**src/rtl/lsu_master_pkg.sv**
```systemverilog
// Shared definitions for the Buceros load/store initiator: width codes,
// FSM encoding and the byte-lane mask helper.
package lsu_master_pkg;

    localparam int WORD_W = 32;
    localparam logic [WORD_W-1:0] ZERO_WORD = 32'h0000_0000;

    localparam logic [2:0] LSU_LB  = 3'b000;
    localparam logic [2:0] LSU_LH  = 3'b001;
    localparam logic [2:0] LSU_LW  = 3'b010;
    localparam logic [2:0] LSU_LBU = 3'b100;
    localparam logic [2:0] LSU_LHU = 3'b101;
    localparam logic [2:0] LSU_SB  = 3'b000;
    localparam logic [2:0] LSU_SH  = 3'b001;
    localparam logic [2:0] LSU_SW  = 3'b010;

    typedef enum logic [1:0] {
        LSU_IDLE = 2'd0,
        LSU_ACC0 = 2'd1,
        LSU_ACC1 = 2'd2,
        LSU_RESP = 2'd3
    } lsu_state_e;

    // Byte-lane mask for an access size taken from the low funct3 bits.
    function automatic logic [3:0] lsu_mask(input logic [1:0] size);
        logic [3:0] m;
        case (size)
            2'b00:   m = 4'h1;
            2'b01:   m = 4'h3;
            default: m = 4'hF;
        endcase
        return m;
    endfunction

endpackage

```
**src/rtl/lsu_align.sv**
```systemverilog
// Combinational lane steering for stores and alignment/extension for loads,
// including detection of word-crossing accesses and illegal width codes.
module lsu_align
    import lsu_master_pkg::*;
(
    input  logic        we,
    input  logic [2:0]  funct3,
    input  logic [1:0]  off,
    input  logic [31:0] wdata,
    input  logic [63:0] rdata_pair,
    output logic [3:0]  sel0,
    output logic [3:0]  sel1,
    output logic [31:0] data0,
    output logic [31:0] data1,
    output logic        split,
    output logic        illegal,
    output logic [31:0] load_data
);

    logic [7:0]  mask_sh_s;
    logic [31:0] shifted_s;
    logic [4:0]  bit_off_s;

    // Lane positioning of the store data across the two possible words.
    always_comb begin
        bit_off_s = {off, 3'b000};
        mask_sh_s = {4'b0000, lsu_mask(funct3[1:0])} << off;
        sel0      = mask_sh_s[3:0];
        sel1      = mask_sh_s[7:4];
        split     = |mask_sh_s[7:4];
        data0     = wdata << bit_off_s;
        data1     = wdata >> (6'd32 - {1'b0, bit_off_s});
    end

    // Stores accept only SB/SH/SW; loads reject the three unused codes.
    always_comb begin
        if (we) begin
            illegal = (funct3 != LSU_SB) && (funct3 != LSU_SH) && (funct3 != LSU_SW);
        end else begin
            illegal = (funct3 == 3'b011) || (funct3 == 3'b110) || (funct3 == 3'b111);
        end
    end

    // Extract the addressed bytes from {hi,lo} and extend to a full word.
    always_comb begin
        shifted_s = rdata_pair[bit_off_s +: 32];
        case (funct3)
            LSU_LB:  load_data = {{24{shifted_s[7]}}, shifted_s[7:0]};
            LSU_LH:  load_data = {{16{shifted_s[15]}}, shifted_s[15:0]};
            LSU_LW:  load_data = shifted_s;
            LSU_LBU: load_data = {24'h000000, shifted_s[7:0]};
            LSU_LHU: load_data = {16'h0000, shifted_s[15:0]};
            default: load_data = ZERO_WORD;
        endcase
    end

endmodule

```
**src/rtl/lsu_master.sv**
```systemverilog
// Load/store bus initiator: one request at a time, split into at most two
// word accesses on a combinational-read RAM port, with registered outputs.
module lsu_master
    import lsu_master_pkg::*;
#(
    parameter int ADDR_W = 32
)
(
    input  logic              clk,
    input  logic              rst_n,
    input  logic              req_valid_i,
    output logic              req_ready_o,
    input  logic              req_we_i,
    input  logic [2:0]        req_funct3_i,
    input  logic [ADDR_W-1:0] req_addr_i,
    input  logic [31:0]       req_wdata_i,
    output logic              resp_valid_o,
    output logic [31:0]       resp_rdata_o,
    output logic              resp_err_o,
    output logic [ADDR_W-1:0] mem_addr_o,
    output logic              mem_w_en_o,
    output logic [31:0]       mem_w_data_o,
    output logic [3:0]        mem_w_sel_o,
    input  logic [31:0]       mem_r_data_i
);

    lsu_state_e        state_r, state_next_s;
    logic              we_r;
    logic [2:0]        funct3_r;
    logic [ADDR_W-1:0] addr_r;
    logic [31:0]       wdata_r;
    logic [31:0]       lo_r;

    logic              src_we_s;
    logic [2:0]        src_funct3_s;
    logic [ADDR_W-1:0] src_addr_s;
    logic [31:0]       src_wdata_s;
    logic [63:0]       pair_s;
    logic [ADDR_W-1:0] word_addr_s;
    logic [ADDR_W-1:0] next_word_s;

    logic [3:0]        sel0_s, sel1_s;
    logic [31:0]       data0_s, data1_s, load_data_s;
    logic              split_s, illegal_s;

    logic              ready_d, resp_valid_d, resp_err_d, w_en_d;
    logic [31:0]       resp_rdata_d, w_data_d;
    logic [3:0]        w_sel_d;
    logic [ADDR_W-1:0] addr_d;

    logic              ready_r, resp_valid_r, resp_err_r, w_en_r;
    logic [31:0]       resp_rdata_r, w_data_r;
    logic [3:0]        w_sel_r;
    logic [ADDR_W-1:0] mem_addr_r;

    // Outputs are registered, so decode uses the live request while idle
    // and the latched request once an access is underway.
    always_comb begin
        if (state_r == LSU_IDLE) begin
            src_we_s     = req_we_i;
            src_funct3_s = req_funct3_i;
            src_addr_s   = req_addr_i;
            src_wdata_s  = req_wdata_i;
        end else begin
            src_we_s     = we_r;
            src_funct3_s = funct3_r;
            src_addr_s   = addr_r;
            src_wdata_s  = wdata_r;
        end
        if (state_r == LSU_ACC1) begin
            pair_s = {mem_r_data_i, lo_r};
        end else begin
            pair_s = {ZERO_WORD, mem_r_data_i};
        end
        word_addr_s = {src_addr_s[ADDR_W-1:2], 2'b00};
        next_word_s = {src_addr_s[ADDR_W-1:2] + {{(ADDR_W-3){1'b0}}, 1'b1}, 2'b00};
    end

    lsu_align u_align (
        .we         (src_we_s),
        .funct3     (src_funct3_s),
        .off        (src_addr_s[1:0]),
        .wdata      (src_wdata_s),
        .rdata_pair (pair_s),
        .sel0       (sel0_s),
        .sel1       (sel1_s),
        .data0      (data0_s),
        .data1      (data1_s),
        .split      (split_s),
        .illegal    (illegal_s),
        .load_data  (load_data_s)
    );

    // FSM state register.
    always_ff @(posedge clk or negedge rst_n) begin
        if (!rst_n) begin
            state_r <= LSU_IDLE;
        end else begin
            state_r <= state_next_s;
        end
    end

    // FSM next-state logic.
    always_comb begin
        state_next_s = state_r;
        case (state_r)
            LSU_IDLE: begin
                if (req_valid_i) begin
                    state_next_s = illegal_s ? LSU_RESP : LSU_ACC0;
                end else begin
                    state_next_s = LSU_IDLE;
                end
            end
            LSU_ACC0: state_next_s = split_s ? LSU_ACC1 : LSU_RESP;
            LSU_ACC1: state_next_s = LSU_RESP;
            LSU_RESP: state_next_s = LSU_IDLE;
            default:  state_next_s = LSU_IDLE;
        endcase
    end

    // FSM output logic: values the output registers take in the next state.
    always_comb begin
        ready_d      = (state_next_s == LSU_IDLE);
        resp_valid_d = (state_next_s == LSU_RESP);
        resp_err_d   = 1'b0;
        resp_rdata_d = ZERO_WORD;
        addr_d       = '0;
        w_en_d       = 1'b0;
        w_sel_d      = 4'h0;
        w_data_d     = ZERO_WORD;
        case (state_next_s)
            LSU_ACC0: begin
                addr_d = word_addr_s;
                if (src_we_s) begin
                    w_en_d   = 1'b1;
                    w_sel_d  = sel0_s;
                    w_data_d = data0_s;
                end else begin
                    w_en_d   = 1'b0;
                end
            end
            LSU_ACC1: begin
                addr_d = next_word_s;
                if (src_we_s) begin
                    w_en_d   = 1'b1;
                    w_sel_d  = sel1_s;
                    w_data_d = data1_s;
                end else begin
                    w_en_d   = 1'b0;
                end
            end
            LSU_RESP: begin
                if (state_r == LSU_IDLE) begin
                    resp_err_d = 1'b1;
                end else if (!src_we_s) begin
                    resp_rdata_d = load_data_s;
                end else begin
                    resp_rdata_d = ZERO_WORD;
                end
            end
            default: begin
                addr_d = '0;
            end
        endcase
    end

    // Request latch on handshake and low-word capture for loads.
    always_ff @(posedge clk or negedge rst_n) begin
        if (!rst_n) begin
            we_r     <= 1'b0;
            funct3_r <= 3'b000;
            addr_r   <= '0;
            wdata_r  <= ZERO_WORD;
            lo_r     <= ZERO_WORD;
        end else begin
            if (state_r == LSU_IDLE && req_valid_i) begin
                we_r     <= req_we_i;
                funct3_r <= req_funct3_i;
                addr_r   <= req_addr_i;
                wdata_r  <= req_wdata_i;
            end
            if (state_r == LSU_ACC0 && !we_r) begin
                lo_r <= mem_r_data_i;
            end
        end
    end

    // Output registers; reset clears them asynchronously so w_en drops at once.
    always_ff @(posedge clk or negedge rst_n) begin
        if (!rst_n) begin
            ready_r      <= 1'b1;
            resp_valid_r <= 1'b0;
            resp_err_r   <= 1'b0;
            resp_rdata_r <= ZERO_WORD;
            mem_addr_r   <= '0;
            w_en_r       <= 1'b0;
            w_sel_r      <= 4'h0;
            w_data_r     <= ZERO_WORD;
        end else begin
            ready_r      <= ready_d;
            resp_valid_r <= resp_valid_d;
            resp_err_r   <= resp_err_d;
            resp_rdata_r <= resp_rdata_d;
            mem_addr_r   <= addr_d;
            w_en_r       <= w_en_d;
            w_sel_r      <= w_sel_d;
            w_data_r     <= w_data_d;
        end
    end

    assign req_ready_o  = ready_r;
    assign resp_valid_o = resp_valid_r;
    assign resp_err_o   = resp_err_r;
    assign resp_rdata_o = resp_rdata_r;
    assign mem_addr_o   = mem_addr_r;
    assign mem_w_en_o   = w_en_r;
    assign mem_w_sel_o  = w_sel_r;
    assign mem_w_data_o = w_data_r;

endmodule

```
**config.mk**
```make
export PLATFORM = asap7
export DESIGN_NAME = lsu_master
export DESIGN_NICKNAME = d
export VERILOG_FILES = /design/src/rtl/lsu_master_pkg.sv /design/src/rtl/lsu_align.sv /design/src/rtl/lsu_master.sv
export SDC_FILE = /design/constraint.sdc
export NUM_CORES = 1
export LEC_CHECK = 0
export ABC_AREA = 1
export BUFFER_PORTS_ARGS = -buffer_cell BUFx2_ASAP7_75t_R
export CAP_MARGIN = 40
export CORE_UTILIZATION = 45
export CORNER = BC
export DETAILED_ROUTE_END_ITERATION = 10
export PLACE_DENSITY = 0.69
export SLEW_MARGIN = 20
export SYNTH_ARGS = -nofsm -noshare
export SYNTH_HDL_FRONTEND = slang
export SYNTH_SLANG_ARGS = --single-unit
```
**constraint.sdc**
```tcl
# times in ps, capacitances in fF
create_clock -name clk -period 275 [get_ports clk]
set_input_delay 41.25 -clock clk [delete_from_list [all_inputs] [get_ports clk]]
set_output_delay 41.25 -clock clk [all_outputs]
set_load 1 [all_outputs]
```
==> run metrics, run 1 <==
status finished with violations; failing checks setup timing; GR Util All Layers between 10% and 20%; placed instance count about 2200; Placed Area approximately 240 sq um; initial DRC count 331; R2R setup slack -0.06 ps; clock slew at reported path FFs approximately 12 ps; Tmin final between 200 and 300 ps; core footprint about 450 sq um; RSZ-0062 raised after global routing yes; ys flop type DFFASRHQNx1; WL/cell ~2.0 um; Post-DRT Antenna Nets 0; CTS tree done; P&R area growth vs syn 29.74%; clk sink count 204; adder-cell share of the synthesized area 0%; I/O Buffers between 200 and 250; nets approximately 2400; FFs w/ async S/R, synth between 90% and 100%; crit path max fanout 32; design area around 260 sq um; first-pass GRT wire length a little under 8000 um; PD cells around 38000 nW/um^2; complex-gate fraction of the synthesized area 24.71%; cts bufs inserted 25; Worst VDD drop approximately 12000 uV; Worst Tran Pin Value roughly 140 ps; count of standard-cell rows 78; die height around 23 um; Setup violations, final 1; Pre-Repair DR Iteration Count 4; crit path to mem_addr_o[31]$_DFF_PN0_; crit start category register; reg2reg path depth 11; crit path DAT roughly 330 ps; nature of the critical path endpoint register; Layout Skew 6.771 ps; vias in the first global route 15080; Die Area ~540 sq um; simple-gate portion of the synthesized area between 20% and 30%; post-synthesis cell type count 32; max-slew violation count 0; r2r endpoint mem_addr_o[31]$_DFF_PN0_; Synth Register Bits a little over 200; Remaining DRCs 0; largest net degree at the start of global routing approximately 140; via count around 16000; ratio of cells with drive above 1 in the final layout about a third; Post-Layout Cell Count 2474; max_cap viols 0; Tcrit/Tclk final 100.0%; final worst setup slack -0.06353 ps; reg2reg start state_r[1]$_DFF_PN0_; Top Ports between 200 and 250; H-tree level count 1; Slew Limit Headroom 55.34%; total wire length between 5000 and 6000 um; Cells after Synth between 1500 and 2000; CP Class register to register; post-synthesis sequential area ratio about two fifths; initial cell density of the core between 40% and 50%; Max Buffers Root-to-Sink 3; diode count 0; HPWL Detailed approximately 3700 um; RePlAce Congestion roughly 0.6; vias per cell approximately 6.5; largest family of logic cells by synthesized area simple AND/OR/NAND/NOR gates; worst min path class input port to async pin; Critical Path Start state_r[1]$_DFF_PN0_; fmax between 3000 and 4000 MHz; cell leakage power around 140 nW; yosys warns 1; xor/xnor cell area share of the yosys netlist roughly 1.2%; Post-Synthesis Cell Area 202.4 sq um; Worst-Skew Late Latency ~75 ps; Chip Width between 20 and 25 um; GR Overflow Total 0; Syn Area/Cell between 0.1 and 0.15 sq um; CP required about 330 ps; CTS root buffer BUFx4; Fin. Hold Viols 0
[repair_timing]
item	in CTS	in global routing
hold buffers	187	11
setup endpoints to repair	0	72
hold endpoints to repair	120	11
gates resized for setup	0	10
setup buffers	0	3
[routing by layer]
metal | routed length [um] | part of all wire, % | up-vias | global-route usage [%]
M3 | 2544 | 51 | 912 | 23.02
M4 | 431 | 8.6 | 169 | 2.010
M1 | - | - | 6307 | -
M2 | 1873 | 37 | 8760 | 26.16
M5 | 170 | 3.4 | 0 | 2.438
M7 | 0 | 0 | - | 0
M6 | 0 | 0 | 0 | 0
[final cells by class]
type                    count  area, sq um
clock buffers              42        7.290
inverters                 220        9.812
clock inverters             3       0.2333
fillers                  2421        183.2
tie cells                 206        9.010
repair buffers            565        46.57
multi-input cells        1078        107.8
flip-flops and latches    204        77.33
well taps                 156        4.549
[layout by cell type, fill, tap and decap left out, drive strengths merged, types with 2 or more instances in the layout]
cell / n
AND4: 2
OAI21: 77
OA211: 2
OR4: 9
NOR3: 7
XOR2: 13
OA21: 99
AOI21: 113
NOR2: 220
OR5: 8
DFFASRHQN: 204
BUF: 607
AO21: 177
OAI22: 12
INV: 223
AND2: 41
NAND2: 230
XNOR2: 2
NAND3: 38
AND3: 25
TIEHI: 204
TIELO: 2
[power by group]
group / internal [mW] / switching, mW
combinational: 2.95 / 3.88
sequential: 1.69 / 0.309
clock: 0.698 / 0.418
[registers in the layout, indices dropped and copies added (netlist names)]
name and cells:
mem_w_sel_o 4, mem_w_data_o 32, lo_r 32, wdata_r 32, mem_w_en_o 1, addr_r 32
resp_valid_o 1, req_ready_o 1, resp_err_o 1, resp_rdata_o 32, state_r 2, funct3_r 3
we_r 1, mem_addr_o 30
[worst min-delay path by stage]
stage | to | start | slack [ps]
final | lo_r[23]$_DFFE_PN0P_ | rst_n | 2
after global placement | lo_r[31]$_DFFE_PN0P_ | lo_r[31]$_DFFE_PN0P_ | 47
after detailed placement | lo_r[11]$_DFFE_PN0P_ | lo_r[11]$_DFFE_PN0P_ | 48
after CTS | wdata_r[12]$_DFFE_PN0P_ | req_wdata_i[12] | 0.4
after global routing | wdata_r[21]$_DFFE_PN0P_ | req_wdata_i[21] | 0.03
after floorplan | req_ready_o$_DFF_PN1_ | rst_n | 15
[logic make-up (layout without fill, tap and decap cells)]
logic type,Yosys count,count (layout)
flops,204,204
compound gates,482,482
other cells,2,206
xor+xnor,15,15
simple gates,580,581
buf+inv,318,830
[metrics by stage]
stage,worst slack [ps],utilization (%),hold WS [ps],TNS (ps),power (mW)
final,-0.06353,58.90,2.371,-0.06353,9.940
after global routing,-3.165,58.90,0.02767,-11.74,10.29
after CTS,3.692,58.47,0.3612,0,9.877
after detailed placement,7.900,53.73,47.93,0,8.694
after global placement,8.373,53.73,47.46,0,8.637
after floorplan,8.986,-,15.46,0,7.199
[critical path, stage by stage, from the launching register on]
cell	delay [ps]
DFFASRHQNx1	42
BUFx6f	21
BUFx24	22
NAND3x1	34
NAND2x1	13
NAND2x1	16
NOR2x1	15
NAND2x1	15
NOR2x1	12
NAND2x1	10
XOR2x2	21
OAI21x1	8
[Yosys cell counts (all sizes together) (2+ instances only)]
master	count	share of area [%]
OAI21	77	4.4
AND2	41	1.8
OA211	2	0.12
XNOR2	2	0.16
BUF	98	4.0
NAND3	38	3.0
OR4	9	0.45
AOI21	113	6.5
NOR2	219	9.5
XOR2	13	1.0
AND4	2	0.10
AO21	177	7.7
NOR3	7	0.55
OA21	99	5.0
NAND2	230	10
DFFASRHQN	204	38
OAI22	12	0.86
OR5	8	0.46
AND3	25	1.1
INV	220	4.8
Power figures use the tool's default switching activity.
==> inputs of run 2 (changes only) <==
Settings changed: SETUP_SLACK_MARGIN set to 20.0, TNS_END_PERCENT set to 5.
==> run 2 against run 1 <==
The run still ends with setup timing unresolved. Critical path depth shrank 3. Combinational power rose by 5.6%. Non-clock buffer count is 37 higher. Power is 2.8% higher. Clock power is 9% lower. Wire length rose by 0.58%. Sequential power is essentially flat. Clock skew down 1.2 ps. Worst setup slack worse by 20 ps. Critical path type unchanged.
==> run metrics, run 2 (synthesized netlist as in run 1, its figures left out) <==
status finished with violations; failing checks setup timing; core footprint 445.8 sq um (unchanged); Layout Skew 5.550 ps (-1.220 ps); FF+latch area 77.33 sq um (unchanged); commonest non-fill, non-tap cell in the layout BUFx2; HPWL Detailed 3772 um (+0.98%); CP Class register to register; R2R setup slack -20 ps (-20 ps); GR Overflow Total 0 (unchanged); most frequent cells in the layout BUFx2 (399), NAND2x1 (213), INVx1 (206); Tcrit/Tclk final 107.2% (+7.2 points); Worst-Skew Late Latency 74 ps (about the same); ratio of cells with drive above 1 in the final layout 36.34% (+2.2 points); GR Util All Layers 11.07% (+0.071 points); crit path DAT 352 ps (+20 ps); clk sink count 204 (unchanged); total wire length 5049 um (+0.58%); Worst Tran Pin Value 275.8 ps (+132.9 ps); clock slew at reported path FFs 13 ps (about the same); fmax 3392 MHz (-6.7%); end of the worst hold path lo_r[7]$_DFFE_PN0P_; largest net degree at the start of global routing 82 (-41%); P&R area growth vs syn 32.35%; crit start category register; Max Buffers Root-to-Sink 3 (unchanged); Post-DRT Antenna Nets 0 (unchanged); reg2reg start state_r[0]$_DFF_PN0_; Die Area 538.6 sq um (unchanged); worst min-delay path startpoint mem_r_data_i[7]; via count 16440 (+1.8%); max-slew violation count 0 (unchanged); crit path max fanout 81 (+150%); vias per cell 6.554 (+0.41%); design area 267.9 sq um (+2.0%); I/O Buffers 204 (unchanged); cell leakage power 141.2 nW (+3.8%); worst min path class input port to register; hold path depth 4; CTS tree done; Remaining DRCs 0 (unchanged); H-tree level count 1 (unchanged); net switching power of the design 4.718 mW (+2.5%); Top Ports 207 (unchanged); Power Internal 5.504 mW (+3.2%); final worst setup slack -19.84 ps (-19.78 ps); Slew Limit Headroom 13.82% (-42 points); initial DRC count 347 (+4.8%); Clk pwr share 10.0% (-1.2 points); RSZ-0062 raised after global routing yes; CTS root buffer BUFx4; PD cells 38160 nW/um^2 (+0.81%); nets 2441 (+1.6%); # fillers 2364 (-2.4%); Post-Layout Cell Count 2509 (+1.4%); cts bufs inserted 25 (unchanged); Setup violations, final 19 (+18); vias in the first global route 14970 (-0.72%); Tmin final 294.8 ps (+19.78 ps); nature of the critical path endpoint register; setup TNS -258.0 ps (-257.9 ps); diode count 0 (unchanged); reg2reg path depth 8 (-3); WL/cell 2.012 um (-0.83%); sequential share of power 19.5% (-0.6 points); final hold slack 5.400 ps (+3.029 ps); first-pass GRT wire length 7720 um (+0.18%); initial cell density of the core 45.40% (unchanged); r2r endpoint addr_r[23]$_DFFE_PN0P_; Fin. Hold Viols 0 (unchanged); switching portion of total power 46.15% (-0.17 points); Chip Width 23.21 um (unchanged); CP required 332 ps (about the same); Pre-Repair DR Iteration Count 4 (unchanged); die height 23.21 um (unchanged); max_cap viols 0 (unchanged); count of standard-cell rows 78 (unchanged); Layout Utilization 60.09% (+1.2 points); placed instance count 2231 (+0.22%); Comb power frac 70.5% (+1.8 points); RePlAce Congestion 0.6151 (+2.0%); Placed Area 239.4 sq um (about the same); Worst VDD drop 10520 uV (-10%); footprint of the multi-input gates 109.5 sq um (+1.6%)
==> run 2: power by group through the flow <==
stage               clock network (mW)  registers, mW  logic, mW
finish                            1.02           1.99       7.21
global route                      1.07           2.02       7.49
CTS                               1.03           1.99       6.80
detailed placement                   0           2.01       6.69
global placement                     0           2.00       6.63
floorplan                            0           1.96       5.25
==> run 2: layout make-up <==
cell class | count | share of cell area (%)
timing repair buffer | 602 | 18.97
clock inverter | 2 | 0.05987
inverter | 220 | 3.696
tie | 206 | 3.364
timing repair inverter | 1 | 0.02177
sequential | 204 | 28.87
multi-input combinational | 1078 | 40.88
tap | 156 | 1.698
clock buffer | 40 | 2.444
==> run 2: worst max path at each step <==
stage / start / end / slack, ps / depth (start not counted)
after global routing: state_r[0]$_DFF_PN0_ / addr_r[29]$_DFFE_PN0P_ / -4 / 8
after global placement: state_r[1]$_DFF_PN0_ / resp_rdata_o[19]$_DFF_PN0_ / 10 / 10
final: state_r[0]$_DFF_PN0_ / addr_r[23]$_DFFE_PN0P_ / -20 / 8
after detailed placement: state_r[1]$_DFF_PN0_ / resp_rdata_o[19]$_DFF_PN0_ / 6 / 10
after floorplan: state_r[0]$_DFF_PN0_ / mem_addr_o[6]$_DFF_PN0_ / 11 / 12
after CTS: state_r[0]$_DFF_PN0_ / mem_addr_o[30]$_DFF_PN0_ / 12 / 13
==> run 2: per-stage QoR <==
step                setup WS [ps]  total power, mW
finish                     -19.84            10.22
global placement            9.901            8.638
CTS                         11.90            9.822
global route               -4.044            10.58
detailed placement          5.763            8.698
floorplan                   10.59            7.212
==> run 2: per-layer routing <==
metal	routed length, um	global-route usage [%]	share of wire [%]
M2	1878	26.72	37
M3	2513	22.58	50
M4	472	2.104	9.3
M5	184	2.746	3.6
M6	0	0	0
M7	0	0	0
==> run 2: worst max-delay path, stage by stage (launching register included) <==
cell	delay, ps
DFFASRHQNx1	46
BUFx10	23
NAND2x2	12
BUFx3	20
NOR2x2	13
BUFx3	15
BUFx10	22
NOR2x1	23
AO21x1	17
==> run 2: what timing repair did <==
item,4_1_cts,5_1_grt
setup endpoints to repair,99,125
hold endpoints to repair,133,2
gates resized for setup,15,64
hold buffers,189,2
gates cloned,1,5
setup buffers,3,36
pin swaps,1,48
==> inputs of run 3 (changes only) <==
Settings changed: CORE_ASPECT_RATIO set to 0.75.
==> run 3 against run 2 <==
The run now ends clean. Clock-buffer cell count decreased by 24. Maximum frequency increased by 11%. Clock power decreased by 15%. Clock skew increased by 1.5 ps. Global-route usage increased by 0.78 points. Sequential share of layout area increased by 1.5 points. Final cell count decreased by 7.7%. Combinational power decreased by 2%. Non-clock buffer count decreased by 149. Sequential power about the same. Critical path type unchanged.
==> run metrics, run 3 (synthesized netlist as in run 1, its figures left out) <==
max incr delay on CP 43 ps (-3 ps); design area 254.5 sq um (-5.0%); diode count 0 (unchanged); Placed Area 234.2 sq um (-2.2%); largest net degree at the start of global routing 92 (+12%); initial DRC count 368 (+6.1%); R2R setup slack 10 ps (+30 ps); crit path max fanout 49 (-40%); PD cells 39110 nW/um^2 (+2.5%); FF+latch area 77.33 sq um (unchanged); Pre-Repair DR Iteration Count 4 (unchanged); Worst VDD drop 13310 uV (+27%); footprint of the multi-input gates 110.1 sq um (+0.57%); M3 Wirelength 2243 um (-11%); GR Overflow Total 0 (unchanged); Worst-Skew Late Latency 64 ps (-10 ps); CP max-delay cell DFFASRHQNx1; CP Class register to register; Max Buffers Root-to-Sink 3 (unchanged); commonest non-fill, non-tap cell in the layout BUFx2; M4 wire len 847 um (+79%); Fin. Hold Viols 0 (unchanged); GR Util All Layers 11.85% (+0.78 points); via count 16310 (-0.85%); Post-DRT Antenna Nets 0 (unchanged); M2 wire length 2111 um (+12%); Top Ports 207 (unchanged); worst path cell trace BUFx6f -> BUFx12f -> AOI21x1 -> INVx1 -> NAND2x2 -> BUFx10 -> NAND2x1 -> NAND2x2 -> AOI21x1 -> AO21x1 -> AO21x1; crit path DAT 313 ps (-39 ps); die height 20.37 um (-12%); cell leakage power 132.1 nW (-6.5%); CP required 323 ps (-9 ps); Buf/Inv on CP 4 (unchanged); total wire length 5399 um (+6.9%); Post-Layout Cell Count 2317 (-7.7%); setup TNS 0 ps (+258.0 ps); initial cell density of the core 45.74% (+0.34 points); status completed; Remaining DRCs 0 (unchanged); WL/cell 2.330 um (+16%); clk sink count 204 (unchanged); Crit path max-delay family buffers and inverters; Die Area 539.5 sq um (+0.17%); Tmin final 264.7 ps (-30.17 ps); worst min path class input port to async pin; vias in the first global route 14070 (-6.0%); crit start category register; CTS root buffer BUFx8; Chip Width 26.49 um (+14%); Worst Tran Pin Value 204.2 ps (-71.54 ps); placed instance count 2163 (-3.0%); Slew Limit Headroom 36.18% (+22 points); vias per cell 7.037 (+7.4%); max-slew violation count 0 (unchanged); RePlAce Congestion 0.6092 (-0.96%); max_cap viols 0 (unchanged); CTS tree done; count of standard-cell rows 67 (-14%); fmax 3778 MHz (+11%); Layout Skew 7.050 ps (+1.499 ps); HPWL Detailed 4158 um (+10%); worst slack, placed 4.246 ps (-1.516 ps); # fillers 2336 (-1.2%); first-pass GRT wire length 7986 um (+3.4%); RSZ-0062 raised after global routing yes; cts bufs inserted 13 (-48%); nets 2280 (-6.6%); P&R area growth vs syn 25.75%; nature of the critical path endpoint register; ratio of cells with drive above 1 in the final layout 31.47% (-4.9 points); I/O Buffers 204 (unchanged); Tcrit/Tclk final 96.24% (-11 points); most frequent cells in the layout BUFx2 (291), NOR2x1 (212), NAND2x1 (210), INVx1 (205); Setup violations, final 0 (-19); total power 9.954 mW (-2.6%); H-tree level count 1 (unchanged); core footprint 442.5 sq um (-0.74%); clock slew at reported path FFs 15 ps (+2 ps); final worst setup slack 10.33 ps (+30.17 ps)
==> run 3: layout make-up <==
class,count,area share (%)
Multi-Input combinational cell,1078,43.27
Sequential cell,204,30.39
Timing Repair Buffer,453,15.38
Inverter,220,3.896
Tie cell,206,3.540
Clock buffer,16,1.696
Tap cell,134,1.535
Clock inverter,5,0.2692
Timing Repair inverter,1,0.02864
==> run 3: final timing paths <==
check | startpoint | to | cells past startpoint
setup / recovery | state_r[0]$_DFF_PN0_ | mem_w_data_o[0]$_DFF_PN0_ | 11
hold / removal | rst_n | lo_r[30]$_DFFE_PN0P_ | 2
min in group clk | req_wdata_i[11] | wdata_r[11]$_DFFE_PN0P_ | 3
setup reg to reg | state_r[0]$_DFF_PN0_ | mem_w_data_o[0]$_DFF_PN0_ | 11
hold reg to reg | lo_r[21]$_DFFE_PN0P_ | lo_r[21]$_DFFE_PN0P_ | 2
max in group asynchronous | rst_n | mem_addr_o[8]$_DFF_PN0_ | 3
==> run 3: worst reg2reg max path, stage by stage (launching register included) <==
cell,delay [ps]
DFFASRHQNx1,43
BUFx6f,17
BUFx12f,16
AOI21x1,10
INVx1,14
NAND2x2,16
BUFx10,26
NAND2x1,45
NAND2x2,20
AOI21x1,17
AO21x1,13
AO21x1,14
==> run 3: timing repair <==
item                                    in CTS  in global routing
hold endpoints to repair                    89                  0
gates resized for setup                     33                 50
pin swaps                                   12                 47
endpoints found under the setup margin      97                129
cloned                                       7                  2
hold buffers                                87                  0
setup buffers                               18                 19
==> run 3: through the flow <==
step           utilization (%)  hold slack [ps]
5_1_grt                  57.51           0.4414
4_1_cts                  56.32            1.692
6_report                 57.51            2.407
3_3_place_gp             52.92            47.52
3_5_place_dp             52.92            47.81
2_1_floorplan                -            15.46
==> run 3: power breakdown <==
| part | switching, mW | internal (mW) | leakage [nW] |
|---|---|---|---|
| Clock | 0.418 | 0.452 | 4.67 |
| Sequential | 0.300 | 1.68 | 22.4 |
| Combinational | 4.11 | 2.99 | 105 |
==> run 3: metal layers <==
metal,global-route usage [%],share of wire [%],vias up
M6,0,0,0
M5,2.465,3.6,0
M7,0,0,-
M4,4.639,16,180
M3,19.86,42,1299
M2,31.78,39,8788
M1,-,-,6038
